File: config.mk
export PLATFORM = ihp-sg13g2
export DESIGN_NAME = xm23_dev_responder
export DESIGN_NICKNAME = d
export VERILOG_FILES = /design/src/rtl/xm23_dev_pkg.sv /design/src/rtl/xm23_irq_arbiter.sv /design/src/rtl/xm23_dev_responder.sv
export SDC_FILE = /design/constraint.sdc
export NUM_CORES = 1
export LEC_CHECK = 0
export CAP_MARGIN = 20
export CORE_MARGIN = 20
export CORE_UTILIZATION = 40
export CTS_BUF_LIST = sg13g2_buf_4
export CTS_CLUSTER_DIAMETER = 150
export DETAILED_ROUTE_END_ITERATION = 8
export DONT_BUFFER_PORTS = 1
export PLACE_DENSITY = 0.62
export SYNTH_ARGS = -nofsm -noshare
export SYNTH_HDL_FRONTEND = slang
export SYNTH_HIERARCHICAL = 1
export SYNTH_SLANG_ARGS = --single-unit
File: constraint.sdc
create_clock -name clk -period 2.3 [get_ports clk]
set_clock_uncertainty 0.1 [all_clocks]
set_input_delay 0.69 -clock clk [delete_from_list [all_inputs] [get_ports clk]]
set_output_delay 0.69 -clock clk [all_outputs]
set_load 0.03 [all_outputs]
File: src/rtl/xm23_dev_pkg.sv
// Shared definitions for the XM23 device responder: CSR bit layout, device
// indices and register offsets.
package xm23_dev_pkg;

   localparam int CSR_IE  = 0;
   localparam int CSR_IO  = 1;
   localparam int CSR_DBA = 2;
   localparam int CSR_OF  = 3;
   localparam int CSR_ENA = 4;

   localparam int DEV_RX  = 0;
   localparam int DEV_TX  = 1;
   localparam int DEV_TMR = 2;
   localparam int NUM_DEV = 3;

   // First offset past the decoded window, with and without the timer pair
   localparam logic [15:0] OFF_LIMIT_BASE = 16'd4;
   localparam logic [15:0] OFF_LIMIT_TMR  = 16'd6;

   typedef struct packed {
      logic ena;
      logic of;
      logic dba;
      logic io;
      logic ie;
   } dev_csr_t;

   function automatic logic [7:0] csr_pack(input dev_csr_t c);
      logic [7:0] b;
      b          = 8'h00;
      b[CSR_IE]  = c.ie;
      b[CSR_IO]  = c.io;
      b[CSR_DBA] = c.dba;
      b[CSR_OF]  = c.of;
      b[CSR_ENA] = c.ena;
      return b;
   endfunction

endpackage

File: src/rtl/xm23_irq_arbiter.sv
// Pending-bit register with fixed priority (lowest device index wins) and
// acknowledge of the currently presented vector.
module xm23_irq_arbiter
   import xm23_dev_pkg::*;
#(
   parameter logic [3:0] VECT_BASE = 4'd0
) (
   input  logic               clk,
   input  logic               rst_n,
   input  logic [NUM_DEV-1:0] pend_set,
   input  logic               int_ack,
   output logic               int_req,
   output logic [3:0]         int_vect
);

   logic [NUM_DEV-1:0] pend_reg;
   logic [NUM_DEV-1:0] pend_next;
   logic [NUM_DEV-1:0] ack_sel;
   logic [1:0]         win;

   always_comb begin
      win = 2'd0;
      for (int i = NUM_DEV - 1; i >= 0; i--) begin
         if (pend_reg[i]) win = 2'(i);
      end
   end

   // A new event in the ack cycle keeps its bit set
   genvar gi;
   generate
      for (gi = 0; gi < NUM_DEV; gi++) begin : g_pend
         assign ack_sel[gi]   = int_ack && pend_reg[gi] && (win == 2'(gi));
         assign pend_next[gi] = (pend_reg[gi] & ~ack_sel[gi]) | pend_set[gi];
      end
   endgenerate

   always_ff @(posedge clk or negedge rst_n) begin
      if (!rst_n) pend_reg <= '0;
      else        pend_reg <= pend_next;
   end

   assign int_req  = |pend_reg;
   assign int_vect = VECT_BASE + {2'b00, win};

endmodule

File: src/rtl/xm23_dev_responder.sv
// XM23 device-space bus responder: stream receiver, stream transmitter and,
// when DEV_TIMER_EN is defined, an interval timer on the third CSR/DR pair.
module xm23_dev_responder
   import xm23_dev_pkg::*;
#(
   parameter logic [15:0] BASE_ADDR = 16'h0000,
   parameter logic [3:0]  VECT_BASE = 4'd0,
   parameter logic [15:0] TICK_DIV  = 16'd50000
) (
   input  logic        clk,
   input  logic        rst_n,
   input  logic [15:0] addr,
   input  logic [15:0] wdata,
   input  logic        rd_en,
   input  logic        wr_en,
   input  logic        byte_sel,
   output logic [15:0] rdata,
   output logic        ack,
   input  logic        rx_valid,
   input  logic [7:0]  rx_data,
   output logic        rx_ready,
   output logic        tx_valid,
   output logic [7:0]  tx_data,
   input  logic        tx_ready,
   output logic        int_req,
   output logic [3:0]  int_vect,
   input  logic        int_ack
);

   logic [15:0] off;
   logic [1:0]  dev;
   logic        odd, in_range, rd;
   logic        csr_wr_sel, dr_wr_sel, dr_rd_sel;
   logic [7:0]  csr_wbyte, dr_wbyte;

`ifdef DEV_TIMER_EN
   assign in_range = off < OFF_LIMIT_TMR;
`else
   assign in_range = off < OFF_LIMIT_BASE;
`endif

   // Even-offset word accesses touch both CSR and DR; everything else one byte
   assign off        = addr - BASE_ADDR;
   assign dev        = off[2:1];
   assign odd        = off[0];
   assign rd         = rd_en & ~wr_en;
   assign csr_wr_sel = wr_en & in_range & ~odd;
   assign dr_wr_sel  = wr_en & in_range & (odd | ~byte_sel);
   assign dr_rd_sel  = rd & in_range & (odd | ~byte_sel);
   assign csr_wbyte  = wdata[7:0];
   assign dr_wbyte   = odd ? wdata[7:0] : wdata[15:8];

   logic [NUM_DEV-1:0] pend_set;

   // Receiver
   logic       ie0_reg, ena0_reg, dba0_reg, of0_reg;
   logic [7:0] dr0_reg;
   logic       rx_fire, csr0_wr, dr0_rd;
   dev_csr_t   csr0;

   assign rx_fire = rx_valid & ena0_reg;
   assign csr0_wr = csr_wr_sel && (dev == 2'(DEV_RX));
   assign dr0_rd  = dr_rd_sel && (dev == 2'(DEV_RX));
   assign csr0    = '{ena: ena0_reg, of: of0_reg, dba: dba0_reg, io: 1'b0, ie: ie0_reg};

   always_ff @(posedge clk or negedge rst_n) begin
      if (!rst_n) begin
         ie0_reg  <= 1'b0;
         ena0_reg <= 1'b1;
         dba0_reg <= 1'b0;
         of0_reg  <= 1'b0;
         dr0_reg  <= 8'h00;
      end else begin
         if (csr0_wr) begin
            ie0_reg  <= csr_wbyte[CSR_IE];
            ena0_reg <= csr_wbyte[CSR_ENA];
            if (!csr_wbyte[CSR_OF]) of0_reg <= 1'b0;
         end
         // A read consuming the old byte in the arrival cycle is not an overrun
         if (rx_fire) begin
            dr0_reg  <= rx_data;
            dba0_reg <= 1'b1;
            if (dba0_reg && !dr0_rd) of0_reg <= 1'b1;
         end else if (dr0_rd) begin
            dba0_reg <= 1'b0;
         end
      end
   end

   assign rx_ready          = ena0_reg;
   assign pend_set[DEV_RX]  = rx_fire & ie0_reg;

   // Transmitter; the data buffer is available exactly when nothing is in flight
   logic       ie1_reg, ena1_reg, of1_reg, tx_valid_reg;
   logic [7:0] tx_data_reg;
   logic       tx_done, csr1_wr, dr1_store;
   dev_csr_t   csr1;

   assign tx_done   = tx_valid_reg & tx_ready;
   assign csr1_wr   = csr_wr_sel && (dev == 2'(DEV_TX));
   assign dr1_store = dr_wr_sel && (dev == 2'(DEV_TX)) && ena1_reg;
   assign csr1      = '{ena: ena1_reg, of: of1_reg, dba: ~tx_valid_reg, io: 1'b1, ie: ie1_reg};

   always_ff @(posedge clk or negedge rst_n) begin
      if (!rst_n) begin
         ie1_reg      <= 1'b0;
         ena1_reg     <= 1'b1;
         of1_reg      <= 1'b0;
         tx_valid_reg <= 1'b0;
         tx_data_reg  <= 8'h00;
      end else begin
         if (csr1_wr) begin
            ie1_reg  <= csr_wbyte[CSR_IE];
            ena1_reg <= csr_wbyte[CSR_ENA];
            if (!csr_wbyte[CSR_OF]) of1_reg <= 1'b0;
         end
         if (dr1_store) begin
            tx_data_reg  <= dr_wbyte;
            tx_valid_reg <= 1'b1;
            if (tx_valid_reg && !tx_done) of1_reg <= 1'b1;
         end else if (tx_done) begin
            tx_valid_reg <= 1'b0;
         end
      end
   end

   assign tx_valid         = tx_valid_reg;
   assign tx_data          = tx_data_reg;
   assign pend_set[DEV_TX] = tx_done & ie1_reg;

   logic [7:0] csr2_val, dr2_val;

`ifdef DEV_TIMER_EN
   logic        ie2_reg, ena2_reg, dba2_reg, of2_reg;
   logic [7:0]  dr2_reg, cnt_reg;
   logic [15:0] presc_reg;
   logic        csr2_wr, dr2_wr, csr2_rd, tick, tmr_evt;
   dev_csr_t    csr2;

   assign csr2_wr = csr_wr_sel && (dev == 2'(DEV_TMR));
   assign dr2_wr  = dr_wr_sel && (dev == 2'(DEV_TMR));
   assign csr2_rd = rd && in_range && !odd && (dev == 2'(DEV_TMR));
   assign tick    = ena2_reg && (cnt_reg != 8'h00) && (presc_reg == TICK_DIV - 16'd1);
   assign tmr_evt = tick && (cnt_reg == 8'h01);
   assign csr2    = '{ena: ena2_reg, of: of2_reg, dba: dba2_reg, io: 1'b0, ie: ie2_reg};

   always_ff @(posedge clk or negedge rst_n) begin
      if (!rst_n) begin
         ie2_reg   <= 1'b0;
         ena2_reg  <= 1'b0;
         dba2_reg  <= 1'b0;
         of2_reg   <= 1'b0;
         dr2_reg   <= 8'h00;
         cnt_reg   <= 8'h00;
         presc_reg <= 16'h0000;
      end else begin
         if (csr2_wr) begin
            ie2_reg  <= csr_wbyte[CSR_IE];
            ena2_reg <= csr_wbyte[CSR_ENA];
            if (!csr_wbyte[CSR_OF]) of2_reg <= 1'b0;
         end
         if (dr2_wr) begin
            dr2_reg   <= dr_wbyte;
            cnt_reg   <= dr_wbyte;
            presc_reg <= 16'h0000;
         end else if (ena2_reg && (cnt_reg != 8'h00)) begin
            if (tick) begin
               presc_reg <= 16'h0000;
               cnt_reg   <= tmr_evt ? dr2_reg : cnt_reg - 8'd1;
            end else begin
               presc_reg <= presc_reg + 16'd1;
            end
         end
         if (tmr_evt) begin
            dba2_reg <= 1'b1;
            if (dba2_reg && !csr2_rd) of2_reg <= 1'b1;
         end else if (csr2_rd) begin
            dba2_reg <= 1'b0;
         end
      end
   end

   assign csr2_val          = csr_pack(csr2);
   assign dr2_val           = dr2_reg;
   assign pend_set[DEV_TMR] = tmr_evt & ie2_reg;
`else
   assign csr2_val          = 8'h00;
   assign dr2_val           = 8'h00;
   assign pend_set[DEV_TMR] = 1'b0;
`endif

   logic [7:0]  csr_val, dr_val;
   logic [15:0] rdata_next;
   logic [15:0] rdata_reg;
   logic        ack_reg;

   always_comb begin
      csr_val = 8'h00;
      dr_val  = 8'h00;
      case (dev)
         2'(DEV_RX):  begin csr_val = csr_pack(csr0); dr_val = dr0_reg;     end
         2'(DEV_TX):  begin csr_val = csr_pack(csr1); dr_val = tx_data_reg; end
         2'(DEV_TMR): begin csr_val = csr2_val;       dr_val = dr2_val;     end
         default: ;
      endcase
      rdata_next = 16'h0000;
      if (rd && in_range) begin
         if (odd)           rdata_next = {8'h00, dr_val};
         else if (byte_sel) rdata_next = {8'h00, csr_val};
         else               rdata_next = {dr_val, csr_val};
      end
   end

   always_ff @(posedge clk or negedge rst_n) begin
      if (!rst_n) begin
         rdata_reg <= 16'h0000;
         ack_reg   <= 1'b0;
      end else begin
         rdata_reg <= rdata_next;
         ack_reg   <= rd_en | wr_en;
      end
   end

   assign rdata = rdata_reg;
   assign ack   = ack_reg;

   xm23_irq_arbiter #(
      .VECT_BASE (VECT_BASE)
   ) u_irq (
      .clk      (clk),
      .rst_n    (rst_n),
      .pend_set (pend_set),
      .int_ack  (int_ack),
      .int_req  (int_req),
      .int_vect (int_vect)
   );

endmodule

==> results of run 1 <==
[Yosys cell counts, drive strengths merged]
master / n
buf: 11
nor2: 7
nor3: 2
o21ai: 5
nand4: 2
a21o: 2
nor2b: 11
nand2: 4
and4: 1
mux2: 31
or4: 1
nor4: 8
nand2b: 6
mux4: 4
or2: 3
and3: 7
dfrbpq: 44
tielo: 2
a21oi: 7
nand3b: 1
nand3: 2
and2: 5
inv: 6
[cells by family (layout without fill, tap and decap cells)]
logic type             Yosys count  after routing
multiplexers                    35             35
flip-flops                      44             44
AO/OA/AOI/OAI                   14             14
other                            2              4
buffers and inverters           17             23
AND/OR/NAND/NOR                 60             60
[metal layers]
layer | up-vias | track usage
Metal5 | - | 0
Metal4 | 0 | 0
Metal3 | 0 | 0.0940
Metal2 | 583 | 0.132
Metal1 | 652 | -
[power groups by stage]
| stage | logic (uW) | registers [uW] | clock network, uW |
|---|---|---|---|
| after floorplan | 61.2 | 1060 | 0 |
| after global placement | 57.3 | 1060 | 0 |
| after detailed placement | 57.9 | 1060 | 0 |
| after CTS | 58.1 | 1050 | 323 |
| after global routing | 62.6 | 1050 | 351 |
| final | 57.8 | 1050 | 317 |
[final timing paths]
| kind | endpoint | cells past startpoint |
|---|---|---|
| setup / recovery | tx_data[2] | 6 |
| hold / removal | of0_reg | 2 |
| setup reg to reg | dr0_reg[6] | 3 |
| hold reg to reg | of0_reg | 2 |
| max in group asynchronous | of0_reg | 0 |
| min in group asynchronous | rdata[2] | 0 |
[placed cells by master (no fill, tap or decap), types with 5 or more instances in the layout]
| cell type | count |
|---|---|
| dfrbpq_1 | 44 |
| and2_1 | 5 |
| buf_4 | 9 |
| nor2b_1 | 11 |
| mux2_1 | 31 |
| nor2_1 | 5 |
| and3_1 | 7 |
| a21oi_1 | 7 |
| nand2b_1 | 6 |
| nor4_1 | 5 |
| inv_1 | 10 |
| o21ai_1 | 5 |
[area by class of cell]
| type | count | area (um2) | area share |
|---|---|---|---|
| inverter | 6 | 32.7 | 0.00843 |
| timing repair buffer | 4 | 29.0 | 0.00750 |
| sequential | 44 | 2160 | 0.557 |
| multi-input combinational | 109 | 1470 | 0.381 |
| clock buffer | 9 | 131 | 0.0337 |
| tie | 4 | 29.0 | 0.00750 |
| clock inverter | 4 | 21.8 | 0.00562 |
[worst min-delay path, delay by kind of cell (launching register included)]
family | cells | cell delay (ps)
flip-flops | 1 | 190
AO/OA/AOI/OAI | 2 | 80
[per-stage QoR]
step	power (uW)	cells
6_report	1420	180
5_1_grt	1460	180
4_1_cts	1430	180
3_5_place_dp	1120	167
3_3_place_gp	1120	167
2_1_floorplan	1120	174
==> metrics.md, run 1 <==
| Metric | Value |
|---|---|
| Status | `finished clean` |
| Max-slew violations | `0` |
| Layout cell share with drive strength beyond 1 | `0.0833` |
| Initial antenna violation count | `0` |
| Taps Inserted | `0` |
| Synth area leader | `dfrbpq_1` |
| Peak Freq | `between 600 and 700 MHz` |
| Synth top area cells | `dfrbpq_1, mux2_1, mux4_1` |
| Root Buffer | `buf_4` |
| Clock latency on the worst-skew pair | `approximately 230 ps` |
| CTS H-tree depth | `3` |
| Total congestion overflow | `0` |
| Number of global-route vias before repair | `1,377` |
| Metal4 routed wirelength | `0 um` |
| Power Dens Cells | `367 nW/um2` |
| Setup_tns | `0 ps` |
| # IOs | `80` |
| Worst path max stage delay | `~210 ps` |
| Worst hold slack | `slightly above 200 ps` |
| CTS Buf Count | `9` |
| Most frequent CP cell | `buf_1` |
| Ant. Diodes | `0` |
| Combinational fraction of design power | `0.041` |
| Distinct cells, synth | `29` |
| Cells after Synth | `172` |
| Setup-failing EPs final | `0` |
| Number of flip-flops in the largest register | `16` |
| Switching power | `~200 uW` |
| Fin nets | `226` |
| Post-Syn Area per Cell | `about 22 um2` |
| Initial Util | `0.414` |
| Crit. Startpoint | `addr[14]` |
| First-pass GRT wire length | `between 10,000 and 15,000 um` |
| Fill count | `between 500 and 600` |
| Post-synthesis cell area | `about 3800 um2` |
| Proportion of synthesized area in mux cells | `0.188` |
| Layout Utilization | `0.423` |
| Internal | `about 1200 uW` |
| DP Wirelength | `~5800 um` |
| Via count | `between 1k and 1.5k` |
| CP max FO | `7` |
| Max-fanout violation count | `0` |
| Core Area | `a little over 9000 um2` |
| Leak | `~0.35 uW` |
| Initial drt markers | `60` |
| Area share of the largest cell type after synthesis | `0.568` |
| Max-cap violation count | `0` |
| Slew headroom | `0.859` |
| Clock transition at path regs | `50 ps` |
| Final Hold Vio Count | `0` |
| Reg-to-reg setup timing slack | `1130 ps` |
| Metal3 wire length | `3670 um` |
| Largest family of logic cells by synthesized area | `multiplexers` |
| Slew @ Worst Pin | `between 300 and 400 ps` |
| Crit path max-delay family | `simple AND/OR/NAND/NOR gates` |
| Die footprint | `18,900 um2` |
| CTS Hold Buffers Added | `0` |
| Worst path slowest cell | `or2_1` |
| Num rows | `25` |
| CTS tree | `done` |
| Clock power frac | `0.223` |
| # DRC | `0` |
| Final instance area | `3870 um2` |
| Area Growth Syn to Fin | `1.96%` |
| Wirelength per Cell | `slightly above 40 um` |
| Pre-CTS WS | `slightly below 400 ps` |
| Number of synthesized register bits | `44` |
| Fin crit period | `about 1700 ps` |
| RSZ-0062 raised after global routing | `false` |
| R2R Path Start | `rx_ready` |
| CTS Buffer Depth | `2` |
| Post-synthesis simple-gate area fraction | `0.164` |
| Drt total wl | `7490 um` |
| Port bufs | `0` |
| Metal2 wire length | `roughly 3800 um` |
| Setup Buffers After CTS | `0` |
| Yosys warning count | `4` |
| Antenna Violating Nets Remaining | `0` |
| Crit Path Category | `input pin to register` |
| All-Layer GR Usage | `0.0554` |
| Clk sink count | `44` |
| CP Launch Type | `input pin` |
| Seq pwr share | `0.737` |
| Placed Area | `3720 um2` |
| Die Height | `between 100 and 150 um` |
| Largest net degree at the start of global routing | `45` |
| Bufs and invs on worst path | `2` |
| Sw Share | `0.138` |
| Final worst-path cycle share | `0.720` |
| Via density | `about 6.9` |
| Area fraction in compound gates after synthesis | `0.0354` |
| Seq/Total Area, Yosys | `0.568` |
| Drt first pass iters | `4` |
| PostCTS Resize Cnt | `0` |
| Critical path required time | `2310 ps` |
| CP Cell Sequence | `nor4_2, nand4_1, buf_1, or2_1, buf_1, mux2_1` |
| Worst hold path class | `register to register` |
| RePlAce Congestion | `~0.65` |
| Die X | `~140 um` |
| Hold Crit Start | `of0_reg` |
| Max VDD drop | `between 0.002 and 0.0025 V` |
| Critical path arrival | `~1700 ps` |
| Xor and xnor area share after synthesis | `0` |
| Final setup margin | `about 640 ps` |
| Critical Path Sink Type | `register` |
| Top layer in use | `Metal3` |
(Power assumes the default switching activity.)
==> run 2, diff against run 1 <==
ABC_AREA = 1   (was unset)
PLACE_DENSITY = 0.63   (was 0.62)
clock period = 1.61 ns   (was 2.3 ns; I/O delays follow)
==> run 2 against run 1 <==
Power is 42% higher. Combinational power increased by 32%. Clock power increased by 41%. Non-clock buffer count rose by 5. Critical path type is now register to output port. Critical endpoint is now int_vect[1]. Highest routed layer is now Metal4.
==> metrics.md, run 2 <==
| Metric | Value |
|---|---|
| Most frequent cells in the layout | `dfrbpq_1, nand2_1, o21ai_1` |
| Setup_tns | `0 ps (unchanged)` |
| Drt total wl | `7190 um (-4.0%)` |
| Yosys warning count | `4 (unchanged)` |
| Reg-to-reg setup timing slack | `490 ps (-640 ps)` |
| Distinct cells, synth | `25 (-14%)` |
| Critical path required time | `1030 ps (-1280 ps)` |
| Worst R2R End | `of0_reg` |
| Max-fanout violation count | `0 (unchanged)` |
| Final Hold Vio Count | `0 (unchanged)` |
| Slew headroom | `0.886 (+0.0264)` |
| Most common cell after layout, fill and taps aside | `dfrbpq_1` |
| CTS H-tree depth | `3 (unchanged)` |
| Via count | `1,408 (+14%)` |
| Number of flip-flops in the largest register | `16 (unchanged)` |
| Max-cap violation count | `0 (unchanged)` |
| Num rows | `24 (-4.0%)` |
| Power Dens Cells | `524 nW/um2 (+43%)` |
| Seq pwr share | `0.741 (+0.004)` |
| CTS tree | `done` |
| Combinational fraction of design power | `0.038 (-0.003)` |
| Fill count | `530 (-2.8%)` |
| Cells after Synth | `214 (+24%)` |
| Largest net degree at the start of global routing | `45 (unchanged)` |
| First-pass GRT wire length | `10,600 um (-2.5%)` |
| Multi-input logic area | `1340 um2 (-9.4%)` |
| Switching power | `281 uW (+43%)` |
| PostCTS Resize Cnt | `0 (unchanged)` |
| Placed Area | `3690 um2 (-0.78%)` |
| Register area | `2160 um2 (unchanged)` |
| Most numerous cell in the Yosys netlist | `dfrbpq_1` |
| CTS Buf Count | `9 (unchanged)` |
| Port bufs | `0 (unchanged)` |
| # IOs | `80 (unchanged)` |
| CP endpoint | `int_vect[1]` |
| # DRC | `0 (unchanged)` |
| RSZ-0062 raised after global routing | `false` |
| CP Launch Type | `register` |
| Core Area | `8670 um2 (-5.4%)` |
| Metal3 wire length | `3060 um (-17%)` |
| Root Buffer | `buf_4` |
| Synth top area cells | `dfrbpq_1, nand2_1, o21ai_1` |
| Seq/Total Area, Yosys | `0.586 (+0.0182)` |
| Number of synthesized register bits | `44 (unchanged)` |
| Sw Share | `0.140 (+0.00121)` |
| Drt first pass iters | `4 (unchanged)` |
| Worst path depth | `2 (-4)` |
| Post-Syn Area per Cell | `17.2 um2 (-22%)` |
| Clk sink count | `44 (unchanged)` |
| Fin crit period | `around 1300 ps` |
| Clock power frac | `0.221 (-0.002)` |
| Worst hold path class | `register to register` |
| Initial Util | `0.425 (+0.0102)` |
| Worst path slowest cell | `dfrbpq_1` |
| CTS Buffer Depth | `2 (unchanged)` |
| DP Wirelength | `5830 um (-0.35%)` |
| Pre-CTS WS | `123 ps (-264 ps)` |
| Initial antenna violation count | `0 (unchanged)` |
| Number of global-route vias before repair | `1,466 (+6.5%)` |
| Internal | `1730 uW (+42%)` |
| Final instance area | `3840 um2 (-0.75%)` |
| Clock transition at path regs | `40 ps (about the same)` |
| Synth area leader | `dfrbpq_1` |
| RePlAce Congestion | `0.505 (-22%)` |
| Post-synthesis cell area | `3680 um2 (-3.1%)` |
| Ant. Diodes | `0 (unchanged)` |
| CP max FO | `5 (-2)` |
| Leak | `0.314 uW (-9.9%)` |
| Layout cell share with drive strength beyond 1 | `0.130 (+0.0471)` |
| Taps Inserted | `0 (unchanged)` |
| Metal4 routed wirelength | `102 um (+102 um)` |
| Die X | `136 um (-1.1%)` |
| Metal2 wire length | `4030 um (+5.6%)` |
| Peak Freq | `between 700 and 800 MHz` |
| Crit path max-delay family | `flip-flops` |
| Top layer in use | `Metal4` |
| R2R depth | `6 (+3)` |
| Wirelength per Cell | `31.3 um (-25%)` |
| Die footprint | `18,500 um2 (-2.2%)` |
| Initial drt markers | `85 (+42%)` |
| Max VDD drop | `0.00363 V (+67%)` |
| Critical Path Sink Type | `output port` |
| All-Layer GR Usage | `0.0557 (+0.000393)` |
| Final setup margin | `294 ps (-349 ps)` |
| CTS Hold Buffers Added | `0 (unchanged)` |
| Status | `finished clean` |
| Via density | `6.12 (-11%)` |
| Setup-failing EPs final | `0 (unchanged)` |
| Clock latency on the worst-skew pair | `230 ps (about the same)` |
| Antenna Violating Nets Remaining | `0 (unchanged)` |
| Final worst-path cycle share | `0.817` |
| Critical path arrival | `730 ps (-940 ps)` |
| Die Height | `136 um (-1.1%)` |
| Area Growth Syn to Fin | `4.44%` |
| Worst path max stage delay | `220 ps (about the same)` |
| Post-synth top cells | `dfrbpq_1, nand2_1, o21ai_1` |
| Bufs and invs on worst path | `1 (-1)` |
| Main synth FF type | `dfrbpq_1` |
| Crit. Startpoint | `u_irq/pend_reg[0]` |
| CP Cell Sequence | `nor3_1, buf_1` |
| Total congestion overflow | `0 (unchanged)` |
| Crit Path Category | `register to output port` |
| Setup Buffers After CTS | `0 (unchanged)` |
| Area share of the largest cell type after synthesis | `0.586 (+0.0182)` |
| R2R Path Start | `rx_ready` |
| Fin nets | `276 (+22%)` |
| Slew @ Worst Pin | `287 ps (-66.2 ps)` |
| Max-slew violations | `0 (unchanged)` |
[run 2: worst min-delay path by stage]
| stage | from | endpoint | depth (start not counted) |
|---|---|---|---|
| floorplan | ena1_reg | ena1_reg | 2 |
| global placement | u_irq/pend_reg[2] | u_irq/pend_reg[2] | 2 |
| detailed placement | u_irq/pend_reg[2] | u_irq/pend_reg[2] | 2 |
| CTS | u_irq/pend_reg[2] | u_irq/pend_reg[2] | 2 |
| global route | u_irq/pend_reg[2] | u_irq/pend_reg[2] | 2 |
| finish | u_irq/pend_reg[2] | u_irq/pend_reg[2] | 2 |
[run 2: logic make-up after synthesis]
family                 after synthesis  share of synthesized area
and+or+nand+nor                     95                      0.218
muxes                                8                     0.0395
buffers and inverters               26                     0.0473
other                                2                    0.00395
DFF                                 44                      0.586
AOI/OAI and AO/OA                   39                      0.105
[run 2: per-stage QoR]
stage | power (uW) | std cells | hold slack (ps) | util
2_1_floorplan | 1580 | 215 | 166 | -
3_3_place_gp | 1590 | 217 | 178 | 0.426
3_5_place_dp | 1590 | 217 | 177 | 0.426
4_1_cts | 2030 | 230 | 190 | 0.443
5_1_grt | 2070 | 230 | 211 | 0.443
6_report | 2010 | 230 | 186 | 0.443
[run 2: power groups by stage]
| stage | clock (uW) | sequential [uW] | combinational (uW) |
|---|---|---|---|
| after floorplan | 0 | 1510 | 66.5 |
| after global placement | 0 | 1510 | 76.6 |
| after detailed placement | 0 | 1510 | 77.3 |
| after CTS | 459 | 1490 | 77.3 |
| after global routing | 496 | 1490 | 84.9 |
| final | 446 | 1490 | 76.4 |
[run 2: area by class of cell]
class | instances | share of cell area
tie | 3 | 0.00567
clock inverter | 4 | 0.00567
inverter | 19 | 0.0274
multi-input combinational | 142 | 0.347
timing repair buffer | 9 | 0.0189
sequential | 44 | 0.561
clock buffer | 9 | 0.0340
[run 2: worst min-delay path: stages (launching register included)]
cell and delay (ps):
dfrbpq_1 190, nand2_2 40, nand2_2 30
[run 2: routing by layer]
| layer | global-route usage | up-vias |
|---|---|---|
| Metal2 | 0.144 | 634 |
| Metal5 | 0 | - |
| Metal1 | - | 757 |
| Metal4 | 0 | 0 |
| Metal3 | 0.0862 | 17 |
==> run 3, diff against run 2 <==
PLACE_DENSITY = 0.65   (was 0.63)
clock period = 1.1 ns   (was 1.61 ns; I/O delays follow)
==> run 3 against run 2 <==
Worst setup slack lost 280 ps. First-iteration DRC count shrank 1.2%. Largest cell class unchanged. Flip-flop and latch count is the same. Clock power rose by 46%. Routed wire length rose by 4.8%.
==> metrics.md, run 3 (synthesis gave the netlist of run 2 again) <==
| Metric | Value |
|---|---|
| Leak | `0.300 uW (-4.5%)` |
| Num rows | `24 (unchanged)` |
| CTS Buffer Depth | `2 (unchanged)` |
| Worst path slowest cell | `dfrbpq_2` |
| RePlAce Congestion | `0.520 (+2.9%)` |
| Most common cell after layout, fill and taps aside | `dfrbpq_1` |
| Core Area | `8670 um2 (unchanged)` |
| Fin crit period | `around 1100 ps` |
| Hold Crit Start | `wdata[4]` |
| Switching power | `418 uW (+49%)` |
| Worst path max stage delay | `200 ps (-20 ps)` |
| Crit Path Category | `register to output port` |
| Clock latency on the worst-skew pair | `220 ps (about the same)` |
| Sw Share | `0.141 (+0.00111)` |
| Via density | `5.74 (-6.2%)` |
| CTS Hold Buffers Added | `0 (unchanged)` |
| CP max FO | `4 (-1)` |
| Placed Area | `3870 um2 (+5.0%)` |
| Initial drt markers | `84 (-1.2%)` |
| Number of flip-flops in the largest register | `16 (unchanged)` |
| CTS Buf Count | `9 (unchanged)` |
| # IOs | `80 (unchanged)` |
| Drt first pass iters | `4 (unchanged)` |
| Root Buffer | `buf_4` |
| Final setup margin | `13.3 ps (-281 ps)` |
| CP Cell Sequence | `nor3_2, buf_8` |
| Max-slew violations | `0 (unchanged)` |
| Final Hold Vio Count | `0 (unchanged)` |
| Number of global-route vias before repair | `1,547 (+5.5%)` |
| Fill count | `528 (-0.38%)` |
| Setup-failing EPs final | `0 (unchanged)` |
| Via count | `1,447 (+2.8%)` |
| Register area | `2160 um2 (+0.25%)` |
| Final instance area | `4120 um2 (+7.2%)` |
| Multi-input logic area | `1360 um2 (+1.9%)` |
| CTS tree | `done` |
| CP Launch Type | `register` |
| DP Wirelength | `6050 um (+3.8%)` |
| Power Dens Cells | `721 nW/um2 (+38%)` |
| RSZ-0062 raised after global routing | `true` |
| Final worst-path cycle share | `0.988` |
| Pre-CTS WS | `-135 ps (-257 ps)` |
| Max-fanout violation count | `0 (unchanged)` |
| DP Cell Count | `234 (+7.8%)` |
| Fin nets | `298 (+8.0%)` |
| Area Growth Syn to Fin | `11.9%` |
| Ant. Diodes | `0 (unchanged)` |
| Most frequent cells in the layout | `dfrbpq_1, nand2_1, o21ai_1` |
| Peak Freq | `between 900 and 1000 MHz` |
| Internal | `2550 uW (+47%)` |
| Slew @ Worst Pin | `194 ps (-93.3 ps)` |
| Clk sink count | `44 (unchanged)` |
| Largest net degree at the start of global routing | `45 (unchanged)` |
| Layout cell share with drive strength beyond 1 | `0.198 (+0.0680)` |
| Clock transition at path regs | `50 ps (about the same)` |
| Clock power frac | `0.219 (-0.002)` |
| Max VDD drop | `0.00316 V (-13%)` |
| Worst hold path class | `input pin to register` |
| Wirelength per Cell | `29.9 um (-4.4%)` |
| Drt total wl | `7540 um (+4.8%)` |
| Port bufs | `0 (unchanged)` |
| Slew headroom | `0.923 (+0.0372)` |
| Max-cap violation count | `0 (unchanged)` |
| R2R Path Start | `tx_data[0]` |
| Antenna Violating Nets Remaining | `0 (unchanged)` |
| Worst hold slack | `86.1 ps (-100 ps)` |
| Total congestion overflow | `0 (unchanged)` |
| CTS H-tree depth | `3 (unchanged)` |
| Initial Util | `0.425 (unchanged)` |
| Crit. Startpoint | `u_irq/pend_reg[0]` |
| First-pass GRT wire length | `11,100 um (+4.6%)` |
| Die Height | `136 um (unchanged)` |
| Critical Path Sink Type | `output port` |
| Status | `finished clean` |
| All-Layer GR Usage | `0.0581 (+0.00236)` |
| Initial antenna violation count | `0 (unchanged)` |
| Fin cells | `252 (+9.6%)` |
| Die X | `136 um (unchanged)` |
| Die footprint | `18,500 um2 (unchanged)` |
| Seq pwr share | `0.737 (-0.004)` |
| Combinational fraction of design power | `0.044 (+0.006)` |
| Critical path required time | `670 ps (-360 ps)` |
| Critical path arrival | `660 ps (-70 ps)` |
| # DRC | `0 (unchanged)` |
| Taps Inserted | `0 (unchanged)` |
run 3: area by class of cell:
class	instances	share of cell area
clock buffer	9	0.0317
clock inverter	4	0.00529
inverter	19	0.0260
multi-input combinational	142	0.330
sequential	44	0.525
tie	3	0.00529
timing repair buffer	31	0.0767
run 3: per-layer routing:
| metal | part of all wire | routed length (um) | global-route usage |
|---|---|---|---|
| Metal5 | 0 | 0 | 0 |
| Metal4 | 0.0090 | 68 | 0 |
| Metal3 | 0.41 | 3110 | 0.0872 |
| Metal2 | 0.58 | 4360 | 0.153 |
run 3: metrics by stage:
step	power [uW]	setup TNS, ps	util
after global placement	2330	-1760	0.447
final	2970	0	0.475
after floorplan	2310	-793	-
after detailed placement	2340	-2430	0.447
after CTS	2990	-8.17	0.472
after global routing	3060	-109	0.475
run 3: final timing paths:
kind | cells past startpoint | slack, ps | to
max | 2 | 10 | int_vect[1]
min | 1 | 90 | ena1_reg
max reg2reg | 4 | 210 | rdata[0]
min reg2reg | 2 | 200 | dba0_reg
max in group asynchronous | 0 | 760 | dr0_reg[4]
min in group asynchronous | 0 | 110 | rdata[5]
run 3: repair_timing:
action	4_1_cts	5_1_grt
endpoints found under the setup margin	3	4
setup buffers	4	1
pin swaps	1	3
resized for setup	10	4
run 3: power groups by stage:
stage	Sequential, uW	Clock (uW)	Combinational, uW
6_report	2190	650	132
5_1_grt	2190	730	146
4_1_cts	2190	673	133
3_5_place_dp	2210	0	123
3_3_place_gp	2210	0	121
2_1_floorplan	2210	0	97.9
run 3: worst max-delay path: cells and delay by family, from the launching register on:
family | cells | cell delay (ps)
buf+inv | 1 | 110
simple gates | 1 | 120
flops | 1 | 200
